<file path="config.mk">
export PLATFORM = asap7
export DESIGN_NAME = sequencer_fsm_flat
export DESIGN_NICKNAME = d
export VERILOG_FILES = /design/src/rtl/sequencer_fsm_if.sv /design/src/rtl/sequencer_fsm.sv /design/src/flat_wrapper.sv
export SDC_FILE = /design/constraint.sdc
export NUM_CORES = 1
export LEC_CHECK = 0
export ABC_AREA = 0
export BUFFER_PORTS_ARGS = -buffer_cell BUFx2_ASAP7_75t_R
export CELL_PAD_IN_SITES_DETAIL_PLACEMENT = 1
export CELL_PAD_IN_SITES_GLOBAL_PLACEMENT = 1
export CORE_AREA = 2 2 9.3 9.5
export CORNER = BC
export CTS_CLUSTER_SIZE = 28
export DETAILED_ROUTE_END_ITERATION = 8
export DIE_AREA = 0 0 11.3 11.5
export GPL_ROUTABILITY_DRIVEN = 1
export GPL_TIMING_DRIVEN = 0
export PLACE_DENSITY = 0.65
export REMOVE_ABC_BUFFERS = 1
export SLEW_MARGIN = 20
export SYNTH_ARGS = -nofsm -noshare
export SYNTH_HDL_FRONTEND = slang
export SYNTH_SLANG_ARGS = --single-unit
</file>
<file path="constraint.sdc">
# times in ps, capacitances in fF
create_clock -name clk -period 330 [get_ports clk]
set_input_delay 16.5 -clock clk [delete_from_list [all_inputs] [get_ports clk]]
set_output_delay 16.5 -clock clk [all_outputs]
set_load 5 [all_outputs]
</file>
<file path="src/rtl/sequencer_fsm_if.sv">
// sequencer_fsm_if: host/datapath handshake bundle between the sequencer and its surroundings
interface sequencer_fsm_if #(
  parameter int ITER_W = 8
) ();
  logic              start;
  logic              flag_s;
  logic              flag_z;
  logic              div_done;
  logic [4:0]        state;
  logic              busy;
  logic              done;
  logic [ITER_W-1:0] iter_cnt;
  logic              timeout;
  modport master (
    output start, flag_s, flag_z, div_done,
    input  state, busy, done, iter_cnt, timeout
  );
  modport slave (
    input  start, flag_s, flag_z, div_done,
    output state, busy, done, iter_cnt, timeout
  );
endinterface

</file>
<file path="src/rtl/sequencer_fsm.sv">
// sequencer_fsm: next-state sequencer for the algorithm datapath; SEQ_TIMEOUT_EN adds the MAX_ITER loop abort
module sequencer_fsm #(
  parameter int ITER_W   = 8,
  parameter int MAX_ITER = 255
) (
  input logic           clk,
  input logic           rst_n,
  sequencer_fsm_if.slave bus
);
  typedef enum logic [4:0] {
    IDLE, INIT1, INIT2, INIT3, INIT4,
    CHECK1, CHECK2, CHECK3, CHECK4, CHECK5, CHECK6, CHECK7, CHECK8,
    EXCHANGE1, EXCHANGE2, EXCHANGE3, PRELOOP1, PRELOOP2,
    LOOP1, LOOP2, LOOP3, LOOP4, LOOP5, LOOP6, LOOP7, LOOP8, LOOP9, LOOP10, LOOP11,
    END1, END2, UNUSED
  } state_t;

  logic [4:0]        state_q;
  state_t            state_d;
  logic              busy_q, done_q;
  logic [ITER_W-1:0] iter_q, iter_d;
`ifdef SEQ_TIMEOUT_EN
  logic              timeout_q, timeout_d;
`endif

  // next state: straight-line advance by default, branches only at the decision/wait states
  always_comb begin
    state_d = state_t'(state_q + 5'd1);
    iter_d  = iter_q;
`ifdef SEQ_TIMEOUT_EN
    timeout_d = timeout_q;
`endif
    case (state_q)
      IDLE: begin
        state_d = bus.start ? INIT1 : IDLE;
        if (bus.start) begin
          iter_d = '0;
`ifdef SEQ_TIMEOUT_EN
          timeout_d = 1'b0;
`endif
        end
      end
      CHECK4: state_d = bus.flag_z ? END1 : CHECK5;
      CHECK8: state_d = bus.flag_s ? EXCHANGE1 : PRELOOP1;
      LOOP6:  state_d = bus.div_done ? LOOP7 : LOOP6;
      LOOP11: begin
        iter_d  = (iter_q == '1) ? iter_q : iter_q + 1'b1;
        state_d = bus.flag_z ? END1 : LOOP1;
`ifdef SEQ_TIMEOUT_EN
        if (!bus.flag_z && (int'(iter_q) + 1 == MAX_ITER)) begin
          state_d   = END1;
          timeout_d = 1'b1;
        end
`endif
      end
      END2:   state_d = IDLE;
      UNUSED: state_d = IDLE;
      default: ;
    endcase
  end

  // registered state and host-visible status; done marks the IDLE cycle right after END2
  always_ff @(posedge clk or negedge rst_n) begin
    if (!rst_n) begin
      state_q <= IDLE;
      busy_q  <= 1'b0;
      done_q  <= 1'b0;
      iter_q  <= '0;
    end else begin
      state_q <= state_d;
      busy_q  <= (state_d != IDLE);
      done_q  <= (state_q == END2);
      iter_q  <= iter_d;
    end
  end

`ifdef SEQ_TIMEOUT_EN
  // sticky abort flag, cleared only by a new run or reset
  always_ff @(posedge clk or negedge rst_n) begin
    if (!rst_n) timeout_q <= 1'b0;
    else        timeout_q <= timeout_d;
  end
  assign bus.timeout = timeout_q;
`else
  assign bus.timeout = 1'b0;
`endif

  assign bus.state    = state_q;
  assign bus.busy     = busy_q;
  assign bus.done     = done_q;
  assign bus.iter_cnt = iter_q;
endmodule

</file>
<file path="src/flat_wrapper.sv">
// flat-port wrapper written by rule: the top's interface ports become plain ports
module sequencer_fsm_flat 
#(
  parameter int ITER_W   = 8,
  parameter int MAX_ITER = 255
)
  (clk, rst_n, bus_start, bus_flag_s, bus_flag_z, bus_div_done, bus_state, bus_busy, bus_done, bus_iter_cnt, bus_timeout);
  sequencer_fsm_if #(.ITER_W(ITER_W)) bus_i ();
  input logic clk;
  input logic rst_n;
  input wire logic [$bits(bus_i.start)-1:0] bus_start;
  input wire logic [$bits(bus_i.flag_s)-1:0] bus_flag_s;
  input wire logic [$bits(bus_i.flag_z)-1:0] bus_flag_z;
  input wire logic [$bits(bus_i.div_done)-1:0] bus_div_done;
  output wire logic [$bits(bus_i.state)-1:0] bus_state;
  output wire logic [$bits(bus_i.busy)-1:0] bus_busy;
  output wire logic [$bits(bus_i.done)-1:0] bus_done;
  output wire logic [$bits(bus_i.iter_cnt)-1:0] bus_iter_cnt;
  output wire logic [$bits(bus_i.timeout)-1:0] bus_timeout;
  assign bus_i.start = bus_start;
  assign bus_i.flag_s = bus_flag_s;
  assign bus_i.flag_z = bus_flag_z;
  assign bus_i.div_done = bus_div_done;
  assign bus_state = bus_i.state;
  assign bus_busy = bus_i.busy;
  assign bus_done = bus_i.done;
  assign bus_iter_cnt = bus_i.iter_cnt;
  assign bus_timeout = bus_i.timeout;
  sequencer_fsm #(.ITER_W(ITER_W), .MAX_ITER(MAX_ITER)) u_core (.clk(clk), .rst_n(rst_n), .bus(bus_i));
endmodule
</file>
==> run_results.csv, run 1 <==
group,metric,value,unit
layout,drive_gt1_share,35.3,%
logic_synthesis,netlist_instances,121,
worst_setup_path,ff2ff_setup_slack,104,ps
floorplanning,die_area,130,um^2
hold_path,min_path_cells,3,
layout,fill_cells,343,
routing,dr.pass1.iters,2,
power_and_ir_drop,vdd_ir_drop_max,2740,uV
place,port_buffers,20,
floorplanning,start_util,29.3,%
clocking,clk_pin_slew,22,ps
clocking,cts_num_sinks,15,
place,placedCellCount,201,
place,dp_hpwl,280,um
logic_synthesis,synth_top_area_share,36.8,%
worst_setup_path,crit_arrival,257,ps
worst_setup_path,crit_type,"reg -> reg",
worst_setup_path,cp-start-kind,"flip-flop",
sta,worst_pin_slew,88.6,ps
layout,diodes,0,
hold_path,hold_end,"u_core.bus.state[1]",
clocking,insertion_delay,33,ps
clocking,root_buffer,"BUFx2",
clocking,post-cts-setup-buffers,0,
routing,drt-vias-per-instance,5.92,
clocking,cts_buffer_depth,2,
routing,wl_per_cell,1.74,um
power_and_ir_drop,p_sw,0.199,mW
job,drv_cap,0,
worst_setup_path,required,361,ps
routing,drt_iter0_drc,14,
logic_synthesis,synth_area,15.5,um^2
layout,syn_to_final_growth,21.7,%
floorplanning,die_h,11.5,um
sta,rsz0062_at_grt,"false",
clocking,cts_resized,0,
routing,remaining_drc_errors,0,
sta,maxSlewHeadroom,72.3,%
sta,tns,0,ps
floorplanning,core_region_area,52.8,um^2
global_routing,grt_pass1_wl,564,um
clocking,cts_tree,"built",
routing,vias,1225,
logic_synthesis,synth_area_leaders,"DFFASRHQNx1, AO21x1, AND2x2",
global_routing,grt_start_max_net_pins,16,
sta,skew,2.82,ps
sta,hold_viol_final,0,
logic_synthesis,yosys_warnings,1,
logic_synthesis,ys_seq_elements,15,
global_routing,track_usage,3.30,%
sta,period_needed,226,ps
logic_synthesis,ys.flop_type,"DFFASRHQNx1",
power_and_ir_drop,power.leakage,9.43,nW
sta,maxSlewViolCount,0,
logic_synthesis,yosysTopAreaCell,"DFFASRHQNx1",
floorplanning,die_width,11.3,um
logic_synthesis,synth_cell_type_count,31,
sta,final-setup-viol-count,0,
power_and_ir_drop,p_per_area,22600,nW/um^2
worst_setup_path,worstRegToRegCells,5,
logic_synthesis,avgSynthCellArea,0.128,um^2
layout,layout.cells.non_filler,207,
power_and_ir_drop,p_seq_share,33.4,%
worst_setup_path,crit_path_end_kind,"flip-flop",
global_routing,grt_overflow,0,
hold_path,hold_start,"bus_flag_z",
worst_setup_path,r2r_end,"u_core.bus.busy",
worst_setup_path,r2r-start,"u_core.bus.state[1]",
global_routing,grt_pass1_vias,1150,
routing,postRouteAntennaNets,0,
clocking,cts_hold_buf,2,
layout,nets,160,
floorplanning,core.rowCount,27,
sta,post-route-period-util,68.5,%
status,status,"complete, no violations",
clocking,htreeDepth,1,
logic_synthesis,ys_seq_area_share,36.8,%
floorplanning,pin_count,22,
power_and_ir_drop,combPwrFrac,53.4,%
power_and_ir_drop,intPower,0.226,mW
routing,totalWireLength,360,um
worst_setup_path,cp_max_fo,9,
clocking,numCtsBuffers,3,
logic_synthesis,async_flop_share,100,%
sta,max_freq,4420,MHz
place,place.gp.congestion,0.521,
power_and_ir_drop,p_sw_share,46.8,%
power_and_ir_drop,power_frac_clock,13.2,%
hold_path,hold_class,"in -> reg",
==> routing by layer <==
| layer | vias to the layer above | track usage, % | wire length, um |
|---|---|---|---|
| M7 | - | 0 | 0 |
| M6 | 0 | 0 | 0 |
| M5 | 0 | 0.781 | 7 |
| M4 | 13 | 1.82 | 32 |
| M3 | 58 | 6.34 | 175 |
| M2 | 682 | 7.21 | 145 |
| M1 | 472 | - | - |
==> placed cells by master (no fill, tap or decap), drive strengths merged <==
cell type  synthesis  routed
AND2              10      10
AND5               3       3
DFFASRHQN         15      15
BUF                8      26
AOI21              1       1
OA211              2       2
OR3                6       6
INV               20      20
XOR2               1       1
OR4                6       6
AND4               5       5
OA21               3       3
NAND2              3       3
OR5                4       4
AO221              3       3
OR2                1       1
TIELO              1       1
NOR2               4       4
AOI22              1       1
TIEHI              1      15
AND3               5       5
AO21              14      14
OA31               1       1
OAI21              3       3
==> cell families (layout without fill, tap and decap cells) <==
group | Yosys count | count (layout) | synth area share, %
simple gates | 47 | 47 | 29.4
compound gates | 28 | 28 | 19.6
xor+xnor | 1 | 1 | 1.04
flops | 15 | 15 | 36.8
buf+inv | 28 | 46 | 12.6
other cells | 2 | 16 | 0.566
==> worst max-delay path, stage by stage, from the launching register on <==
cell and delay, ps:
DFFASRHQNx1 79, NOR2x1 33, AND4x2 23, AO21x1 15
OR5x2 39, OR5x1 32
==> cell usage after synthesis (4+ instances only) <==
cell type,instances
AND2x2,10
AND3x1,5
AND4x2,4
AO21x1,14
BUFx6f,4
DFFASRHQNx1,15
INVx1,15
NOR2x1,4
OR3x1,6
OR4x1,6
==> area by class of cell <==
cell class / instances / area, um^2 / share of cell area, %
clock buffers: 4 / 0.452 / 2.40
flip-flops and latches: 15 / 5.69 / 30.2
multi-input cells: 76 / 7.74 / 41.1
inverters: 20 / 1.06 / 5.65
tie cells: 16 / 0.700 / 3.72
well taps: 54 / 1.57 / 8.37
repair buffers: 22 / 1.60 / 8.52
==> how the worst max path moves through the flow <==
stage                         from               to  slack [ps]  cells after the start
6_report       u_core.bus.state[1]  u_core.bus.busy         104                      5
5_1_grt        u_core.bus.state[1]  u_core.bus.busy          99                      5
4_1_cts        u_core.bus.state[1]  u_core.bus.busy         105                      5
3_5_place_dp   u_core.bus.state[1]  u_core.bus.busy         105                      5
3_3_place_gp   u_core.bus.state[1]  u_core.bus.busy         105                      5
2_1_floorplan  u_core.bus.state[3]  u_core.bus.busy         117                      5
==> power by group through the flow <==
| stage | Combinational, mW | Sequential [mW] | Clock (mW) |
|---|---|---|---|
| 5_1_grt | 0.237 | 0.145 | 0.0582 |
| 3_3_place_gp | 0.226 | 0.143 | 0 |
| 2_1_floorplan | 0.184 | 0.135 | 0 |
| 3_5_place_dp | 0.228 | 0.144 | 0 |
| 4_1_cts | 0.229 | 0.142 | 0.0566 |
| 6_report | 0.227 | 0.142 | 0.0561 |
==> stage by stage <==
step / setup slack (ps) / hold WS, ps / power, mW / util (%) / area, um^2
3_3_place_gp: 105 / 22.2 / 0.369 / 34.5 / 18.2
2_1_floorplan: 117 / -0.403 / 0.319 / - / 15.2
3_5_place_dp: 105 / 22.2 / 0.372 / 34.5 / 18.2
4_1_cts: 105 / 7.50 / 0.428 / 35.7 / 18.8
5_1_grt: 98.8 / 8.39 / 0.440 / 35.7 / 18.8
6_report: 104 / 8.50 / 0.425 / 35.7 / 18.8
==> registers in the layout (all words and copies together), names as in the netlist <==
| name | count |
|---|---|
| u_core.bus.iter_cnt | 8 |
| u_core.bus.done | 1 |
| u_core.bus.state | 5 |
| u_core.bus.busy | 1 |
Note: power is estimated with default switching activity, not from simulation.
==> inputs of run 2 (changes only) <==
--- a/config.mk
+++ b/config.mk
@@ -16,7 +16,7 @@
 export DIE_AREA = 0 0 11.3 11.5
 export GPL_ROUTABILITY_DRIVEN = 1
 export GPL_TIMING_DRIVEN = 0
-export PLACE_DENSITY = 0.65
+export PLACE_DENSITY = 0.67
 export REMOVE_ABC_BUFFERS = 1
 export SLEW_MARGIN = 20
 export SYNTH_ARGS = -nofsm -noshare
==> constraint.sdc (replaced) <==
# times in ps, capacitances in fF
create_clock -name clk -period 200 [get_ports clk]
set_input_delay 10 -clock clk [delete_from_list [all_inputs] [get_ports clk]]
set_output_delay 10 -clock clk [all_outputs]
set_load 5 [all_outputs]
==> run 2 against run 1 <==
Routed wire length increased by 5.3%. Register-to-register slack got worse by 100 ps. Worst setup slack got worse by 100 ps. Sequential cell count unchanged. Critical path depth unchanged. Die area unchanged. Largest cell class unchanged.
==> run_results.csv, run 2 (synthesized netlist as in run 1, its figures left out) <==
group,metric,value,unit
clocking,cts_tree,"built",
layout,drive_gt1_share,41.2,%
routing,remaining_drc_errors,0,
routing,vias,1294,
routing,postRouteAntennaNets,0,
sta,hold_viol_final,0,
clocking,root_buffer,"BUFx2",
layout,largest_register_ffs,8,
routing,totalWireLength,379,um
routing,m3_length,194,um
clocking,clk_pin_slew,21,ps
worst_setup_path,cp_num_buf_inv,2,
routing,drt_iter0_drc,36,
sta,maxSlewViolCount,0,
layout,syn_to_final_growth,30.5,%
power_and_ir_drop,power.leakage,11.0,nW
routing,wl_m4,36,um
floorplanning,start_util,29.3,%
worst_setup_path,r2r_end,"u_core.bus.iter_cnt[3]",
place,dp_hpwl,281,um
power_and_ir_drop,p_seq_share,22.5,%
power_and_ir_drop,p_sw,0.350,mW
sta,max_freq,5090,MHz
global_routing,track_usage,3.56,%
global_routing,grt_pass1_vias,1288,
routing,drt-vias-per-instance,5.91,
clocking,cts_num_sinks,15,
floorplanning,die_area,130,um^2
floorplanning,pin_count,22,
worst_setup_path,ff2ff_setup_slack,4,ps
global_routing,grt_pass1_wl,613,um
power_and_ir_drop,intPower,0.433,mW
worst_setup_path,crit_chain,"INVx3, OR5x2, OR3x1, OA211x2, INVx1",
worst_setup_path,cp-start-kind,"flip-flop",
worst_setup_path,crit_path_end_kind,"flip-flop",
power_and_ir_drop,p_sw_share,44.7,%
worst_setup_path,worstRegToRegCells,5,
floorplanning,die_width,11.3,um
hold_path,hold_class,"in -> reg",
global_routing,grt_start_max_net_pins,16,
floorplanning,die_h,11.5,um
layout,fill_cells,352,
floorplanning,core_region_area,52.8,um^2
power_and_ir_drop,combPwrFrac,65.7,%
layout,layout_common_cells,"BUFx2, INVx1, DFFASRHQNx1, TIEHIx1, AO21x1",
layout,diodes,0,
power_and_ir_drop,power_frac_clock,11.8,%
hold_path,min_path_cells,3,
power_and_ir_drop,p_per_area,38800,nW/um^2
worst_setup_path,required,222,ps
layout,final_common_cell,"BUFx2",
hold_path,hold_end,"u_core.bus.state[1]",
clocking,insertion_delay,32,ps
routing,wl_m2,141,um
routing,highest_layer,"M5",
sta,maxSlewHeadroom,84.6,%
hold_path,hold_start,"bus_flag_z",
worst_setup_path,crit_slowest_cell,"DFFASRHQNx1",
place,port_buffers,20,
layout,fin_util,38.3,%
worst_setup_path,crit_type,"reg -> reg",
worst_setup_path,cp_max_fo,9,
worst_setup_path,path_delay_family,"simple AND/OR/NAND/NOR gates",
worst_setup_path,crit_arrival,218,ps
routing,dr.pass1.iters,2,
routing,wl_per_cell,1.73,um
layout,nets,172,
sta,post-route-period-util,98.2,%
sta,skew,2.34,ps
sta,worst_pin_slew,49.1,ps
clocking,numCtsBuffers,3,
global_routing,grt_overflow,0,
sta,period_needed,196,ps
place,place.gp.congestion,0.525,
status,status,"complete, no violations",
worst_setup_path,slowest_delay,56,ps
job,drv_cap,0,
sta,hold_slack,1.76,ps
clocking,htreeDepth,1,
sta,final-setup-viol-count,0,
clocking,cts_buffer_depth,2,
worst_setup_path,r2r-start,"u_core.bus.state[0]",
power_and_ir_drop,vdd_ir_drop_max,4710,uV
floorplanning,core.rowCount,27,
run 2: cell count changes in the layout (fill, tap and decap cells not counted):
cell    previous run  this run
AO21x2             0         1
OR5x2              1         2
OR5x1              3         2
BUFx3              0         7
BUFx6f             0         5
AO21x1            14        13
run 2: cell type report:
cell class	instances	area, um^2	share of cell area, %
flip-flops and latches	15	5.69	28.2
inverters	20	1.06	5.27
multi-input cells	76	7.77	38.5
tie cells	16	0.700	3.47
well taps	54	1.57	7.80
clock buffers	4	0.452	2.24
repair buffers	34	2.95	14.6
run 2: through the flow:
| step | area [um^2] | instances | total power, mW | setup TNS [ps] | setup WS [ps] |
|---|---|---|---|---|---|
| 2_1_floorplan | 15.2 | 127 | 0.527 | -25.6 | -13.3 |
| 3_3_place_gp | 18.2 | 201 | 0.609 | -84.6 | -25.1 |
| 3_5_place_dp | 18.2 | 201 | 0.613 | -84.9 | -25.0 |
| 4_1_cts | 20.1 | 218 | 0.784 | 0 | 0.717 |
| 5_1_grt | 20.2 | 219 | 0.811 | -0.217 | -0.217 |
| 6_report | 20.2 | 219 | 0.783 | 0 | 3.61 |
run 2: worst register-to-register path, delay by kind of cell (launching register included):
kind	cells	stage delay [ps]
and+or+nand+nor	2	81
buffers and inverters	2	22
DFF	1	56
AOI/OAI and AO/OA	1	27
run 2: repair_timing:
action                     CTS  global route
pin swaps                    0             1
hold buffers                 2             0
gates resized for setup      1             1
setup endpoints to repair    9             2
setup buffers               11             1
hold endpoints to repair    15             0
run 2: worst max path at each step:
stage,from,endpoint,slack [ps],cells past startpoint
after floorplan,u_core.bus.state[3],u_core.bus.busy,-13,5
after global placement,u_core.bus.state[1],u_core.bus.busy,-25,5
after detailed placement,u_core.bus.state[1],u_core.bus.busy,-25,5
after CTS,u_core.bus.state[0],u_core.bus.iter_cnt[3],0.7,5
after global routing,u_core.bus.state[0],u_core.bus.iter_cnt[3],-0.2,5
final,u_core.bus.state[0],u_core.bus.iter_cnt[3],4,5
run 2: power groups by stage:
stage / registers, mW / clock network (mW) / logic (mW)
finish: 0.176 / 0.0924 / 0.515
detailed placement: 0.238 / 0 / 0.376
CTS: 0.176 / 0.0938 / 0.514
global route: 0.178 / 0.0977 / 0.535
floorplan: 0.224 / 0 / 0.303
global placement: 0.236 / 0 / 0.372
run 2: routing by layer:
metal  up-vias  GRT usage [%]
M3          55           7.24
M1         496              -
M4          12           1.82
M2         731           7.40
M6           0              0
M5           0          0.843
M7           -              0
==> inputs of run 3 (changes only) <==
--- a/config.mk
+++ b/config.mk
@@ -5,19 +5,20 @@
 export SDC_FILE = /design/constraint.sdc
 export NUM_CORES = 1
 export LEC_CHECK = 0
-export ABC_AREA = 0
+export ABC_AREA = 1
 export BUFFER_PORTS_ARGS = -buffer_cell BUFx2_ASAP7_75t_R
 export CELL_PAD_IN_SITES_DETAIL_PLACEMENT = 1
 export CELL_PAD_IN_SITES_GLOBAL_PLACEMENT = 1
-export CORE_AREA = 2 2 9.3 9.5
+export CORE_AREA = 2 2 10 10.2
 export CORNER = BC
 export CTS_CLUSTER_SIZE = 28
 export DETAILED_ROUTE_END_ITERATION = 8
-export DIE_AREA = 0 0 11.3 11.5
+export DIE_AREA = 0 0 12 12.2
 export GPL_ROUTABILITY_DRIVEN = 1
 export GPL_TIMING_DRIVEN = 0
-export PLACE_DENSITY = 0.67
+export PLACE_DENSITY_LB_ADDON = 0.15
 export REMOVE_ABC_BUFFERS = 1
+export SETUP_SLACK_MARGIN = 20.0
 export SLEW_MARGIN = 20
 export SYNTH_ARGS = -nofsm -noshare
 export SYNTH_HDL_FRONTEND = slang
==> run 3 against run 2 <==
Total power grew 45%. Critical endpoint is now u_core.bus.busy. Worst setup slack improved by 0.27 ps. Critical path type unchanged. Utilization is 4.6 points higher. Clock-buffer cell count unchanged. Area after synthesis increased by 20%. Final area increased by 32%. Clock skew grew 1.5 ps. Clock power fell by 0.5%. Final cell count is 21% higher. Sequential cell count is the same.
==> run_results.csv, run 3 <==
group,metric,value,unit
status,status,"complete, no violations",
clocking,cts_tree,"built",
place,dp_hpwl,299,um
worst_setup_path,path_delay_family,"simple AND/OR/NAND/NOR gates",
worst_setup_path,cp_num_buf_inv,2,
worst_setup_path,required,223,ps
floorplanning,die_width,12,um
layout,layout_common_cells,"BUFx2, BUFx3, NAND2x1",
layout,fin_util,42.8,%
layout,fill_cells,407,
logic_synthesis,avgSynthCellArea,0.137,um^2
logic_synthesis,ys_seq_elements,15,
layout,nets,214,
global_routing,track_usage,3.36,%
routing,drt-vias-per-instance,4.90,
worst_setup_path,crit_path_end_kind,"flip-flop",
hold_path,hold_class,"in -> async",
logic_synthesis,synth_common_cells,"NAND2x1, INVx1, DFFASRHQNx1",
worst_setup_path,crit_type,"reg -> reg",
sta,skew,3.85,ps
layout,final_area,26.6,um^2
place,pre_cts_ws,-22.1,ps
logic_synthesis,synth_top_area_share,30.5,%
sta,period_needed,196,ps
layout,diodes,0,
floorplanning,core_region_area,62.2,um^2
routing,dr.pass1.iters,2,
clocking,root_buffer,"BUFx2",
layout,layout.cells.non_filler,265,
sta,final-setup-viol-count,0,
sta,maxSlewViolCount,0,
place,place.gp.congestion,0.531,
clocking,htreeDepth,1,
logic_synthesis,yosys_warnings,1,
logic_synthesis,yosysTopAreaCell,"DFFASRHQNx1",
place,port_buffers,20,
logic_synthesis,synth_cell_type_count,25,
place,placed_cell_area,21.7,um^2
global_routing,grt_pass1_wl,644,um
worst_setup_path,crit_slowest_cell,"DFFASRHQNx1",
layout,final_common_cell,"BUFx2",
power_and_ir_drop,p_per_area,42800,nW/um^2
routing,postRouteAntennaNets,0,
worst_setup_path,cp-start-kind,"flip-flop",
logic_synthesis,netlist_instances,136,
power_and_ir_drop,power.leakage,16.3,nW
routing,drt_iter0_drc,13,
logic_synthesis,synth_area,18.6,um^2
sta,worst_pin_slew,58.1,ps
worst_setup_path,crit_chain,"BUFx6f, INVx5, NOR2x2, NAND2x2, NOR2x2, NAND2x1, NAND2x1, NOR2x1, NAND2x2, NOR2x2, NAND2x2",
floorplanning,start_util,30.0,%
sta,maxSlewHeadroom,81.9,%
logic_synthesis,synth_area_leaders,"DFFASRHQNx1, NAND2x1, NOR2x2",
worst_setup_path,slowest_delay,56,ps
routing,remaining_drc_errors,0,
routing,wl_per_cell,1.48,um
worst_setup_path,crit_arrival,219,ps
sta,rsz0062_at_grt,"true",
logic_synthesis,synth.most_common_cell,"NAND2x1",
global_routing,grt_overflow,0,
sta,setup_ws,3.87,ps
layout,regArea,5.69,um^2
layout,multiInputGateArea,11.5,um^2
clocking,cts_buffer_depth,2,
sta,post-route-period-util,98.1,%
floorplanning,core.rowCount,29,
floorplanning,die_area,146,um^2
sta,hold_viol_final,0,
sta,max_freq,5100,MHz
logic_synthesis,ys.flop_type,"DFFASRHQNx1",
layout,largest_register_ffs,8,
clocking,numCtsBuffers,3,
place,placedCellCount,223,
job,drv_cap,0,
logic_synthesis,async_flop_share,100,%
global_routing,grt_pass1_vias,1319,
floorplanning,die_h,12.2,um
global_routing,grt_start_max_net_pins,16,
clocking,cts_num_sinks,15,
routing,vias,1298,
power_and_ir_drop,vdd_ir_drop_max,5660,uV
layout,drive_gt1_share,49.8,%
clocking,insertion_delay,33,ps
clocking,clk_pin_slew,22,ps
layout,syn_to_final_growth,43.0,%
floorplanning,pin_count,22,
routing,totalWireLength,393,um
worst_setup_path,cp_max_fo,4,
sta,hold_slack,3.12,ps
logic_synthesis,ys_seq_area_share,30.5,%
## run 3: kinds of logic (layout without fill, tap and decap cells)
group / after synthesis / count (layout) / synth area share, %
xor gates and xnor gates: 1 / 1 / 0.861
AOI/OAI and AO/OA: 20 / 20 / 12.5
buffers and inverters: 29 / 86 / 10.3
other: 2 / 16 / 0.470
DFF: 15 / 15 / 30.5
and+or+nand+nor: 69 / 69 / 45.3
## run 3: worst register-to-register path: cells and delay by family (launching register included)
family	cells	stage delay, ps
and+or+nand+nor	9	102
DFF	1	56
buffers and inverters	2	27
## run 3: path summary, 6_finish.rpt
path | startpoint | endpoint | slack [ps] | depth (start not counted)
setup / recovery | u_core.bus.state[3] | u_core.bus.busy | 4 | 11
hold / removal | rst_n | u_core.bus.state[3] | 3 | 3
setup reg to reg | u_core.bus.state[3] | u_core.bus.busy | 4 | 11
hold reg to reg | u_core.bus.iter_cnt[6] | u_core.bus.iter_cnt[6] | 43 | 1
max in group asynchronous | rst_n | u_core.bus.iter_cnt[5] | 184 | 3
min in group clk | bus_div_done | u_core.bus.state[3] | 5 | 5
## run 3: layout make-up
type | instances | area share, %
clock buffer | 4 | 1.70
inverter | 24 | 4.87
multi-input combinational | 90 | 43.2
sequential | 15 | 21.4
tap | 58 | 6.35
tie | 16 | 2.63
timing repair buffer | 58 | 19.9
## run 3: per-stage QoR
step | total power, mW | setup TNS (ps)
floorplan | 0.758 | -7.13
global placement | 0.858 | -156
detailed placement | 0.862 | -159
CTS | 1.09 | 0
global route | 1.18 | -2.50
finish | 1.14 | 0
## run 3: repair_timing
action / in CTS / in global routing
gates resized for setup: 4 / 4
cloned: 0 / 0
hold buffers: 4 / 0
setup buffers: 26 / 8
endpoints found under the setup margin: 14 / 12
pin swaps: 18 / 20
endpoints found under the hold margin: 16 / 0
## run 3: metal layers
layer | up-vias | GRT usage (%) | routed length, um
M7 | - | 0 | 0
M6 | 0 | 0 | 0
M5 | 0 | 0.804 | 13
M4 | 14 | 1.22 | 15
M3 | 30 | 6.85 | 196
M2 | 717 | 7.33 | 166
M1 | 537 | - | -
## run 3: where the power goes
part	internal (mW)	total (mW)	switching, mW	leakage [nW]
Clock	0.0538	0.0919	0.0380	0.359
Sequential	0.168	0.217	0.0491	1.63
Combinational	0.339	0.829	0.491	14.3
Total	0.560	1.14	0.578	16.3
